--- config.mk ---
export PLATFORM = asap7
export DESIGN_NAME = ser_bit_feeder_flat
export DESIGN_NICKNAME = d
export VERILOG_FILES = /design/src/rtl/ser_pkg.sv /design/src/rtl/ser_bit_feeder_if.sv /design/src/rtl/ser_hold_reg.sv /design/src/rtl/ser_bit_feeder.sv /design/src/flat_wrapper.sv
export SDC_FILE = /design/constraint.sdc
export NUM_CORES = 1
export LEC_CHECK = 0
export ABC_AREA = 1
export BUFFER_PORTS_ARGS = -buffer_cell BUFx2_ASAP7_75t_R
export CORE_UTILIZATION = 50
export CORNER = TC
export DETAILED_ROUTE_END_ITERATION = 10
export PLACE_DENSITY_LB_ADDON = 0.15
export REMOVE_ABC_BUFFERS = 1
export SKIP_LAST_GASP = 1
export SLEW_MARGIN = 20
export SYNTH_ARGS = -nofsm -noshare
export SYNTH_HDL_FRONTEND = slang
export SYNTH_SLANG_ARGS = --single-unit
--- constraint.sdc ---
# times in ps, capacitances in fF
create_clock -name clk -period 250 [get_ports clk]
set_input_delay 50 -clock clk [delete_from_list [all_inputs] [get_ports clk]]
set_output_delay 50 -clock clk [all_outputs]
set_load 5 [all_outputs]
--- src/rtl/ser_pkg.sv ---
// Shared types and sizing helpers for the parallel-to-serial bit feeder.
package ser_pkg;

    typedef enum logic {
        S_IDLE  = 1'b0,
        S_SHIFT = 1'b1
    } ser_state_t;

    localparam int unsigned MIN_WIDTH     = 2;
    localparam int unsigned MAX_WIDTH     = 32;
    localparam int unsigned DEFAULT_WIDTH = 4;

    // Bit-counter width for a given word width (never narrower than one bit).
    function automatic int unsigned cnt_width(input int unsigned width);
        return (width < 2) ? 1 : $clog2(width);
    endfunction

    localparam int unsigned DEFAULT_CNT_W = cnt_width(DEFAULT_WIDTH);

endpackage

--- src/rtl/ser_bit_feeder_if.sv ---
// Word-in / bit-out bundle between an upstream word source and the bit feeder.
interface ser_bit_feeder_if #(
    parameter int unsigned WIDTH = 4
);
    logic [WIDTH-1:0] in_data;
    logic             in_valid;
    logic             in_ready;
    logic             ser_out;
    logic             ser_valid;
    logic             word_done;
    logic             busy;

    modport master (
        output in_data, in_valid,
        input  in_ready, ser_out, ser_valid, word_done, busy
    );

    modport slave (
        input  in_data, in_valid,
        output in_ready, ser_out, ser_valid, word_done, busy
    );
endinterface

--- src/rtl/ser_hold_reg.sv ---
// Single-entry word buffer; ready whenever the entry is empty.
module ser_hold_reg #(
    parameter int unsigned WIDTH = 4
) (
    input  logic             clk,
    input  logic             rst,
    input  logic [WIDTH-1:0] load_data,
    input  logic             load,
    input  logic             take,
    output logic [WIDTH-1:0] data,
    output logic             valid,
    output logic             ready
);

    always_ff @(posedge clk) begin
        if (rst) begin
            data  <= '0;
            valid <= 1'b0;
        end else if (load) begin
            data  <= load_data;
            valid <= 1'b1;
        end else if (take) begin
            valid <= 1'b0;
        end
    end

    assign ready = !valid;

endmodule

--- src/rtl/ser_bit_feeder.sv ---
// Parallel-to-serial feeder: WIDTH-bit words in over valid/ready, one bit per clk out,
// with a one-word hold buffer so consecutive words stream without a gap.
module ser_bit_feeder
    import ser_pkg::*;
#(
    parameter int unsigned WIDTH     = 4,
    parameter bit          MSB_FIRST = 1'b0,
    parameter logic        IDLE_BIT  = 1'b0
) (
    input  logic             clk,
    input  logic             rst,
    ser_bit_feeder_if.slave  bus
);

    localparam int unsigned         CNT_W = cnt_width(WIDTH);
    localparam logic [CNT_W-1:0]    LAST  = CNT_W'(WIDTH - 1);

    ser_state_t       state;
    logic [WIDTH-1:0] sh;
    logic [CNT_W-1:0] cnt;
    logic [WIDTH-1:0] hold_data;
    logic             hold_valid;
    logic             hold_ready;

    logic             ser_out_q;
    logic             ser_valid_q;
    logic             word_done_q;

    logic             accept;
    logic             last;
    logic             load_sh;
    logic             hold_load;
    logic             hold_take;
    logic [WIDTH-1:0] load_word;
    logic [WIDTH-1:0] sh_shift;
    logic [CNT_W-1:0] cnt_inc;

    function automatic logic out_bit(input logic [WIDTH-1:0] v);
        return MSB_FIRST ? v[WIDTH-1] : v[0];
    endfunction

    ser_hold_reg #(.WIDTH(WIDTH)) u_hold (
        .clk       (clk),
        .rst       (rst),
        .load_data (bus.in_data),
        .load      (hold_load),
        .take      (hold_take),
        .data      (hold_data),
        .valid     (hold_valid),
        .ready     (hold_ready)
    );

    // At the last bit a held word has priority; otherwise a fresh word may bypass the hold.
    always_comb begin
        accept    = bus.in_valid && hold_ready;
        last      = (state == S_SHIFT) && (cnt == LAST);
        hold_take = last && hold_valid;
        hold_load = accept && (state == S_SHIFT) && !last;
        load_sh   = hold_take || (accept && ((state == S_IDLE) || (last && !hold_valid)));
        load_word = hold_take ? hold_data : bus.in_data;
        sh_shift  = MSB_FIRST ? {sh[WIDTH-2:0], 1'b0} : {1'b0, sh[WIDTH-1:1]};
        cnt_inc   = cnt + CNT_W'(1);
    end

    // FSM, shifter and counter; serial outputs are registered from next-cycle values.
    always_ff @(posedge clk) begin
        if (rst) begin
            state       <= S_IDLE;
            cnt         <= '0;
            sh          <= '0;
            ser_out_q   <= IDLE_BIT;
            ser_valid_q <= 1'b0;
            word_done_q <= 1'b0;
        end else if (load_sh) begin
            state       <= S_SHIFT;
            cnt         <= '0;
            sh          <= load_word;
            ser_out_q   <= out_bit(load_word);
            ser_valid_q <= 1'b1;
            word_done_q <= 1'b0;
        end else if ((state == S_SHIFT) && !last) begin
            cnt         <= cnt_inc;
            sh          <= sh_shift;
            ser_out_q   <= out_bit(sh_shift);
            ser_valid_q <= 1'b1;
            word_done_q <= (cnt_inc == LAST);
        end else if (last) begin
            state       <= S_IDLE;
            cnt         <= '0;
            sh          <= sh_shift;
            ser_out_q   <= IDLE_BIT;
            ser_valid_q <= 1'b0;
            word_done_q <= 1'b0;
        end
    end

    assign bus.in_ready  = hold_ready;
    assign bus.busy      = (state == S_SHIFT) || hold_valid;
    assign bus.ser_out   = ser_out_q;
    assign bus.ser_valid = ser_valid_q;
    assign bus.word_done = word_done_q;

endmodule

--- src/flat_wrapper.sv ---
// flat-port wrapper written by rule: the top's interface ports become plain ports
module ser_bit_feeder_flat import ser_pkg::*;
#(
    parameter int unsigned WIDTH     = 4,
    parameter bit          MSB_FIRST = 1'b0,
    parameter logic        IDLE_BIT  = 1'b0
)
  (clk, rst, bus_in_data, bus_in_valid, bus_in_ready, bus_ser_out, bus_ser_valid, bus_word_done, bus_busy);
  ser_bit_feeder_if #(.WIDTH(WIDTH)) bus_i ();
  input  logic clk;
  input  logic rst;
  input wire logic [$bits(bus_i.in_data)-1:0] bus_in_data;
  input wire logic [$bits(bus_i.in_valid)-1:0] bus_in_valid;
  output wire logic [$bits(bus_i.in_ready)-1:0] bus_in_ready;
  output wire logic [$bits(bus_i.ser_out)-1:0] bus_ser_out;
  output wire logic [$bits(bus_i.ser_valid)-1:0] bus_ser_valid;
  output wire logic [$bits(bus_i.word_done)-1:0] bus_word_done;
  output wire logic [$bits(bus_i.busy)-1:0] bus_busy;
  assign bus_i.in_data = bus_in_data;
  assign bus_i.in_valid = bus_in_valid;
  assign bus_in_ready = bus_i.in_ready;
  assign bus_ser_out = bus_i.ser_out;
  assign bus_ser_valid = bus_i.ser_valid;
  assign bus_word_done = bus_i.word_done;
  assign bus_busy = bus_i.busy;
  ser_bit_feeder #(.WIDTH(WIDTH), .MSB_FIRST(MSB_FIRST), .IDLE_BIT(IDLE_BIT)) u_core (.clk(clk), .rst(rst), .bus(bus_i));
endmodule
---- Yosys cells after proc, flatten, opt, wreduce, memory -nomap -nowiden ----
Index checks and enable logic that the tools add are counted.
cells by class
  reduce and logical (&&, ||, !) cells .... 19
  bitwise gates (word level) .............. 1
  mux-type cells .......................... 16
  equality and inequality tests ........... 3
  $add $sub $neg .......................... 1
operators by type and width
  kind                 number
  $mux 4               4
  $mux 1               10
  $logic_and 1x1->1    8
  $reduce_bool 2->1    3
  $eq 2x2->1 const B   2
  $mux 2               2
  $logic_or 1x1->1     3
  $reduce_bool 3->1    1
  $add 2x1->2 const B  1
  $logic_not 1->1      2
  $ne 2x1->1 const B   1
  $reduce_and 2->1     1
  $reduce_or 2->1      1
  $not 1->1            1
word-level totals
  logic and storage cells ................. 48
  register bits after elaboration ......... 15
  bits of input ports ..................... 7
  output and inout bits ................... 5

---- Logic depth before layout (Yosys ltp) ----
Gate-level depths: netlist of the first run.
  word-level depth ........................ 8
  mapped depth ............................ 7
  mapped depth without buffers ............ 6

---- By module ----
Synthesis of the first run repeated with hierarchy kept, for this count alone.
unflattened totals
  cell total of the unflattened synthesis .. 107
  area, all modules ....................... 13.341 um^2
by module, submodules not included
  module          cells each  area each (um^2)  seq. area each (um^2)  times used
  ser_bit_feeder  79          9.200             2.624                  1
  ser_hold_reg    28          4.141             1.458                  1

---- Worst setup path after synthesis of the first run ----
Ideal clock, no wire load.
  path kind ............................... reg-to-reg
  from .................................... register u_core.u_hold.valid
  to ...................................... register u_core.u_hold.valid
  setup time .............................. 16.8 ps
  setup slack ............................. 15.5 ps
  data required time ...................... 233.2 ps
  stages on the path, launching flop included .. 5
  clock period less this slack ............ 234.5 ps
  arrival time ............................ 217.6 ps
  path buffers ............................ 0
  cells stage by stage .................... DFFHQNx1 > INVx1 > NAND3x2 > AO21x1 > AND2x2
between the ends
  cells in the longest elaborated chain, start to end .. 5
  elaborated cells between the ends (all ways) .. 7
  classes of those cells .................. 1 x mux; 6 x reduce/logical
ends and longest elaborated chain
  what                                                line                  RTL
  start, declared                                     ser_hold_reg.sv:11    output logic valid,
  start signal, assigned                              ser_hold_reg.sv:18    valid <= 1'b0;
  start signal, assigned                              ser_hold_reg.sv:21    valid <= 1'b1;
  start signal, assigned                              ser_hold_reg.sv:23    valid <= 1'b0;
  $logic_not 1->1                                     ser_hold_reg.sv:27    assign ready = !valid;
  $logic_and 1x1->1                                   ser_bit_feeder.sv:55  accept = bus.in_valid && hold_ready;
  $logic_and 1x1->1 (2 in series)                     ser_bit_feeder.sv:58  hold_load = accept && (state == S_SHIFT) && !last;
  $mux 1 / $reduce_bool 2->1 (equally long branches)  --
Parallel ways exist; a longest one is shown, timed or not.
A chain may end at the register's enable or synchronous reset.

---- Worst setup path after layout of the first run ----
  from .................................... register u_core.state
  to ...................................... output bus_busy
between the ends
  cells in the longest elaborated chain, start to end .. 1
ends and longest elaborated chain
  what                    line                  RTL
  start, declared         ser_bit_feeder.sv:18  ser_state_t state;
  start signal, assigned  ser_bit_feeder.sv:68  state <= S_IDLE;
  start signal, assigned  ser_bit_feeder.sv:75  state <= S_SHIFT;
  start signal, assigned  ser_bit_feeder.sv:88  state <= S_IDLE;
  $logic_or 1x1->1        ser_bit_feeder.sv:98  assign bus.busy = (state == S_SHIFT) || hold_valid;
  end, declared           flat_wrapper.sv:18    output wire logic [$bits(bus_i.busy)-1:0] bus_busy;
Every way passes these cells.

==> out/metrics.json, run 1 <==
{
  "run_status": {
    "result_of_the_run": "finished, final reports clean"
  },
  "floorplan": {
    "ioPinCount": 12,
    "floorplan.die_area_um2": 46.3,
    "floorplan.rows": 17,
    "floorplan.die.height_um": 6.80,
    "die_width_um": 6.80,
    "initial_core_utilization": 0.529,
    "core_area_um2": 21.8
  },
  "routing": {
    "dr.first_iter.drc_count": 6,
    "via_per_inst": 5.41,
    "drt_pre_antenna_iters": 2,
    "avgRoutedWirePerCell_um": 1.27,
    "num_vias": 773,
    "antenna_violating_nets_post_route": 0,
    "wl_um": 182,
    "number_of_remaining_drc_errors": 0
  },
  "final_layout": {
    "num_antenna_cells": 0,
    "most_frequent_standard_cell_in_the_layout_excluding_fill_and_tap_cells": "INVx1",
    "fin_nets": 117,
    "layout_common_cells": "INVx1, AOI21x1, BUFx2",
    "fill_cells": 141,
    "fin_cells": 143,
    "drive_above_1_share": 0.275,
    "areaGrowthSynthToFinish_pct": 19.0
  },
  "synthesis": {
    "post_synth_instance_area_um2": 11.5,
    "post_synth_and_or_nand_nor_area_fraction": 0.245,
    "netlist_instances": 93,
    "syn_area_per_cell_um2": 0.124,
    "combinational_family_with_the_most_area_after_synthesis": "compound AO/OA/AOI/OAI gates",
    "distinct_cell_type_count_of_the_synthesized_netlist": 19,
    "synth-seq-cells": 14,
    "yosys_warnings": 1,
    "post_synthesis_share_of_cell_area_spent_on_xor_and_xnor_gates": 0.0139,
    "post_synthesis_compound_gate_area_fraction": 0.291,
    "synthAdderAreaFrac": 0,
    "seq_area_frac_synth": 0.354
  },
  "cts": {
    "clock_transition_time_at_the_flip_flop_clock_pins_of_the_worst_setup_and_hold_paths_ps": 26,
    "clock_latency_ps": 44,
    "cts-root-buf": "BUFx2",
    "total_number_of_clock_tree_sinks": 14,
    "tritoncts": "built",
    "clock_path_buffers": 2,
    "ctsHtreeMaxLevel": 1,
    "cts_made_buffers": 3,
    "cts_hold_repair_buffers": 0
  },
  "sta": {
    "drv_slew": 0,
    "fin_tns_setup_ps": 0,
    "hold_violations": 0,
    "number_of_failing_setup_endpoints_in_the_final_timing_report": 0,
    "layout_worst_path_cycle_share": 0.931,
    "tightest_slew_ps": 70.0,
    "clock-skew-final_ps": 3.34,
    "fin_crit_ps": 233,
    "max_slew_margin": 0.781,
    "unrepaired_setup_endpoints_after_global_routing": "false",
    "highest_clock_rate_mhz": 4300
  },
  "power_and_ir_drop": {
    "power.leakage_nw": 10.5,
    "vdd.ir_drop.worst_uv": 4490,
    "p_per_area_nw_per_um2": 11400
  },
  "hold_path": {
    "path_class_of_the_lowest_slack_min_delay_path": "in -> reg"
  },
  "flow_run": {
    "max_cap_viol_count": 0
  },
  "setup_path": {
    "criticalPathCategory": "reg -> out",
    "setup.worst_path.start_class": "flop",
    "cp-end-kind": "primary output",
    "required_ps": 200,
    "timing.critical_path.fanout_max": 4,
    "critPathArrivalTime_ps": 183
  },
  "global_routing": {
    "grtUsageTotal": 0.0574,
    "grt_pass1_wl_um": 314,
    "first_global_vias": 736,
    "globalRouteOverflowTotal": 0,
    "maximum_number_of_pins_on_one_net_before_global_route_repair": 12
  },
  "placement": {
    "dpl.cell_count": 137,
    "place_hpwl_um": 152,
    "place_congestion": 0.518,
    "port-buffer-count": 11
  }
}
report_power, final:
group          switching (W)  internal [W]
sequential        0.00000432     0.0000725
combinational      0.0000225     0.0000149
clock              0.0000224     0.0000196
critical path, stage by stage (launching register included):
cell,delay (ps)
DFFHQNx2,67
BUFx3,28
NAND2x1,14
BUFx2,31
metrics by stage:
step           area, um^2  total power (W)  utilization  hold WS [ps]  setup slack (ps)
2_1_floorplan        11.3         0.000108            -          44.7              15.5
6_report             13.7         0.000156        0.629          31.7              17.3
5_1_grt              13.7         0.000161        0.629          30.0              10.8
3_3_place_gp         13.2         0.000116        0.605          53.1              27.8
3_5_place_dp         13.2         0.000116        0.605          53.3              27.4
4_1_cts              13.5         0.000156        0.621          30.2            0.0864
area by class of cell:
cell class / instances / area (um^2) / share of cell area
Clock buffer: 4 / 0.335 / 0.0244
Multi-Input combinational cell: 59 / 6.34 / 0.462
Sequential cell: 14 / 4.10 / 0.299
Inverter: 18 / 0.889 / 0.0648
Tap cell: 34 / 0.991 / 0.0723
Timing Repair Buffer: 14 / 1.06 / 0.0776
layer usage:
layer  routed length [um]  vias up  track usage  part of all wire
M7                      0        -            0                 0
M3                     89       29        0.107              0.49
M5                      8        0       0.0215             0.044
M4                     15       10       0.0353             0.082
M6                      0        0            0                 0
M1                      -      327            -                 -
M2                     69      407        0.119              0.38
registers in the layout, indices dropped and copies added (netlist names):
signal                cells
u_core.u_hold.data        4
u_core.sh                 3
u_core.bus.ser_valid      1
u_core.cnt                2
u_core.state              1
u_core.bus.ser_out        1
u_core.bus.word_done      1
u_core.u_hold.valid       1
what timing repair did:
| item | in CTS | in global routing |
|---|---|---|
| gates resized for setup | 1 | 0 |
| endpoints found under the setup margin | 1 | 1 |
| setup buffers | 0 | 2 |
cell families after synthesis:
logic type                Yosys count
AOI/OAI and AO/OA                  31
xor gates and xnor gates            1
buffers and inverters              20
and+or+nand+nor                    27
DFF                                14
path summary, 6_finish.rpt:
kind                         startpoint                     to  slack [ps]  depth (start not counted)
hold reg to reg   u_core.u_hold.data[0]  u_core.u_hold.data[0]          53                          1
hold / removal                      rst           u_core.sh[3]          32                          2
setup reg to reg          u_core.cnt[0]  u_core.u_hold.data[1]          27                          5
setup / recovery           u_core.state               bus_busy          17                          3
cells in the mapped netlist, drive strengths merged:
master | instances | area, um^2
AND4 | 1 | 0.117
OR3 | 1 | 0.0875
AND2 | 2 | 0.175
DFFHQN | 14 | 4.08
XNOR2 | 1 | 0.160
OA22 | 1 | 0.146
NAND2 | 12 | 1.11
AND3 | 1 | 0.0875
OAI21 | 6 | 0.700
BUF | 2 | 0.219
INV | 18 | 0.889
NOR2 | 9 | 0.962
AO21 | 10 | 0.875
NAND3 | 1 | 0.292
AOI21 | 14 | 1.63
Note: power is estimated with default switching activity, not from simulation.
==> run 2, diff against run 1 <==
REMOVE_ABC_BUFFERS = not set   (was 1)
==> out/metrics.json, run 2 (same netlist as run 1, synthesis figures left out) <==
{
  "placement": {
    "place_congestion": {"value": 0.469, "change": "-9.6%"},
    "port-buffer-count": {"value": 11, "change": "unchanged"},
    "place_hpwl": {"value": 144, "unit": "um", "change": "-4.8%"}
  },
  "routing": {
    "avgRoutedWirePerCell": {"value": 1.24, "unit": "um", "change": "-2.6%"},
    "dr_wl_m4": {"value": 17, "unit": "um", "change": "+13%"},
    "drt_pre_antenna_iters": {"value": 2, "change": "unchanged"},
    "number_of_remaining_drc_errors": {"value": 0, "change": "unchanged"},
    "wl": {"value": 176, "unit": "um", "change": "-3.3%"},
    "dr.first_iter.drc_count": {"value": 25, "change": "+19"},
    "antenna_violating_nets_post_route": {"value": 0, "change": "unchanged"},
    "via_per_inst": {"value": 5.33, "change": "-1.4%"},
    "wl_m2": {"value": 66, "unit": "um", "change": "-4.3%"},
    "wl_m3": {"value": 85, "unit": "um", "change": "-4.5%"},
    "num_vias": {"value": 757, "change": "-2.1%"}
  },
  "setup_path": {
    "setup.worst_path.start_class": "flop",
    "worst_r2r_startpoint": "u_core.u_hold.valid",
    "critPathArrivalTime": {"value": 188, "unit": "ps", "change": "+6 ps"},
    "timing.critical_path.fanout_max": {"value": 5, "change": "+1"},
    "timing.critical_path.depth": {"value": 3, "change": "unchanged"},
    "cp-end-kind": "primary output",
    "critical_path.n_buffers_inverters": {"value": 2, "change": "unchanged"},
    "criticalPathCategory": "reg -> out",
    "number_of_cells_traversed_by_the_worst_register_to_register_path": {"value": 4, "change": "-1"},
    "worstSetupStartpoint": "u_core.state",
    "crit_path_max_incr_delay": {"value": 68, "unit": "ps", "change": "about the same"},
    "crit_path_cell_trace": "BUFx3 > NAND2x1 > BUFx2",
    "cpMaxStageDelayCell": "DFFHQNx1",
    "delay_heaviest_family_cp": "flip-flops",
    "required": {"value": 200, "unit": "ps", "change": "about the same"}
  },
  "cts": {
    "total_number_of_clock_tree_sinks": {"value": 14, "change": "unchanged"},
    "ctsHtreeMaxLevel": {"value": 1, "change": "unchanged"},
    "tritoncts": "built",
    "cts-root-buf": "BUFx2",
    "clock_path_buffers": {"value": 2, "change": "unchanged"},
    "clock_transition_time_at_the_flip_flop_clock_pins_of_the_worst_setup_and_hold_paths": {"value": 27, "unit": "ps", "change": "+2 ps"},
    "cts_hold_repair_buffers": {"value": 0, "change": "unchanged"},
    "cts_made_buffers": {"value": 3, "change": "unchanged"},
    "clock_latency": {"value": 43, "unit": "ps", "change": "about the same"}
  },
  "hold_path": {
    "path_class_of_the_lowest_slack_min_delay_path": "in -> reg",
    "worstHoldStart": "rst",
    "hold_path_depth": {"value": 2, "change": "unchanged"}
  },
  "power_and_ir_drop": {
    "p_per_area": {"value": 11400, "unit": "nW/um^2", "change": "+0.42%"},
    "power.total": {"value": 0.000156, "unit": "W", "change": "-0.33%"},
    "power.leakage": {"value": 10.3, "unit": "nW", "change": "-1.6%"},
    "vdd.ir_drop.worst": {"value": 3750, "unit": "uV", "change": "-17%"}
  },
  "flow_run": {
    "max_cap_viol_count": {"value": 0, "change": "unchanged"}
  },
  "final_layout": {
    "most_frequent_standard_cell_in_the_layout_excluding_fill_and_tap_cells": "INVx1",
    "fin_nets": {"value": 116, "change": "-0.85%"},
    "reg_top3": "u_core.u_hold.data x4, u_core.sh x3, u_core.cnt x2",
    "layout_common_cells": "INVx1, AOI21x1, BUFx2, DFFHQNx1, NAND2x1",
    "regMostFlops": "u_core.u_hold.data",
    "drive_above_1_share": {"value": 0.259, "change": "-0.0160"},
    "num_antenna_cells": {"value": 0, "change": "unchanged"},
    "largest_reg_flops": {"value": 4, "change": "unchanged"},
    "areaGrowthSynthToFinish_pct": 18.1
  },
  "sta": {
    "clock-skew-final": {"value": 3.11, "unit": "ps", "change": "-0.229 ps"},
    "unrepaired_setup_endpoints_after_global_routing": "false",
    "timing.hold.ws": {"value": 31.3, "unit": "ps", "change": "-0.407 ps"},
    "layout_worst_path_cycle_share": {"value": 0.953, "change": "+0.0227"},
    "max_slew_margin": {"value": 0.788, "change": "+0.00671"},
    "hold_violations": {"value": 0, "change": "unchanged"},
    "tightest_slew": {"value": 67.9, "unit": "ps", "change": "-2.15 ps"},
    "highest_clock_rate": {"value": 4200, "unit": "MHz", "change": "-2.4%"},
    "number_of_failing_setup_endpoints_in_the_final_timing_report": {"value": 0, "change": "unchanged"},
    "fin_crit": {"value": 238, "unit": "ps", "change": "+5.68 ps"},
    "fin_tns_setup": {"value": 0, "unit": "ps", "change": "unchanged"},
    "drv_slew": {"value": 0, "change": "unchanged"}
  },
  "floorplan": {
    "ioPinCount": {"value": 12, "change": "unchanged"},
    "die_width": {"value": 6.80, "unit": "um", "change": "unchanged"},
    "initial_core_utilization": {"value": 0.529, "change": "unchanged"},
    "core_area": {"value": 21.8, "unit": "um^2", "change": "unchanged"},
    "floorplan.die_area": {"value": 46.3, "unit": "um^2", "change": "unchanged"},
    "floorplan.rows": {"value": 17, "change": "unchanged"},
    "floorplan.die.height": {"value": 6.80, "unit": "um", "change": "unchanged"}
  },
  "global_routing": {
    "grt_pass1_wl": {"value": 313, "unit": "um", "change": "-0.32%"},
    "grtUsageTotal": {"value": 0.0551, "change": "-0.00234"},
    "maximum_number_of_pins_on_one_net_before_global_route_repair": {"value": 12, "change": "unchanged"},
    "first_global_vias": {"value": 761, "change": "+3.4%"},
    "globalRouteOverflowTotal": {"value": 0, "change": "unchanged"}
  },
  "synthesis": {
    "mappedNetlistNets": 100
  },
  "run_status": {
    "result_of_the_run": "finished, final reports clean"
  }
}
==> run 2: cell count changes in the layout (fill, tap and decap cells not counted), sizes merged <==
| cell | previous run | this run |
|---|---|---|
| BUF | 18 | 17 |
==> run 2: routing by layer <==
metal	GRT usage	vias up	share of wire
M7	0	-	0
M6	0	0	0
M5	0.0224	0	0.034
M4	0.0267	9	0.097
M3	0.106	35	0.48
M2	0.115	389	0.38
M1	-	324	-
==> run 2: layout make-up <==
| class | count | area, um^2 |
|---|---|---|
| Clock buffer | 4 | 0.335 |
| Fill cell | 133 | 8.19 |
| Inverter | 18 | 0.889 |
| Multi-Input combinational cell | 59 | 6.34 |
| Sequential cell | 14 | 4.08 |
| Tap cell | 34 | 0.991 |
| Timing Repair Buffer | 13 | 0.977 |
==> run 2: metrics by stage <==
| step | setup WS, ps | std cells | area (um^2) | util |
|---|---|---|---|---|
| after floorplan | 15.5 | 93 | 11.5 | - |
| after global placement | 29.7 | 137 | 13.2 | 0.605 |
| after CTS | 2.94 | 141 | 13.5 | 0.620 |
| after global routing | 6.34 | 142 | 13.6 | 0.624 |
| final | 11.6 | 142 | 13.6 | 0.624 |
| after detailed placement | 25.2 | 137 | 13.2 | 0.605 |
==> run 2: power breakdown <==
part | leakage [nW] | switching [W] | internal (W)
Clock | 0.341 | 0.0000227 | 0.0000196
Sequential | 3.14 | 0.00000457 | 0.0000724
Combinational | 6.86 | 0.0000220 | 0.0000144
==> run 2: what timing repair did <==
action | 4_1_cts | 5_1_grt
setup endpoints to repair | 0 | 1
hold endpoints to repair | 0 | 0
setup buffers | 0 | 1
resized for setup | 0 | 0
==> run 2: worst reg2reg max path, stage by stage, from the launching register on <==
cell	delay [ps]
DFFHQNx1	82
INVx1	37
NAND3x2	44
AND3x1	43
AOI21x1	12
==> run 2: worst paths after layout <==
path,to,slack (ps)
worst max-delay path,bus_busy,12
worst min-delay path,u_core.sh[3],31
worst max register to register,u_core.bus.ser_valid,27
worst min register to register,u_core.u_hold.data[0],53
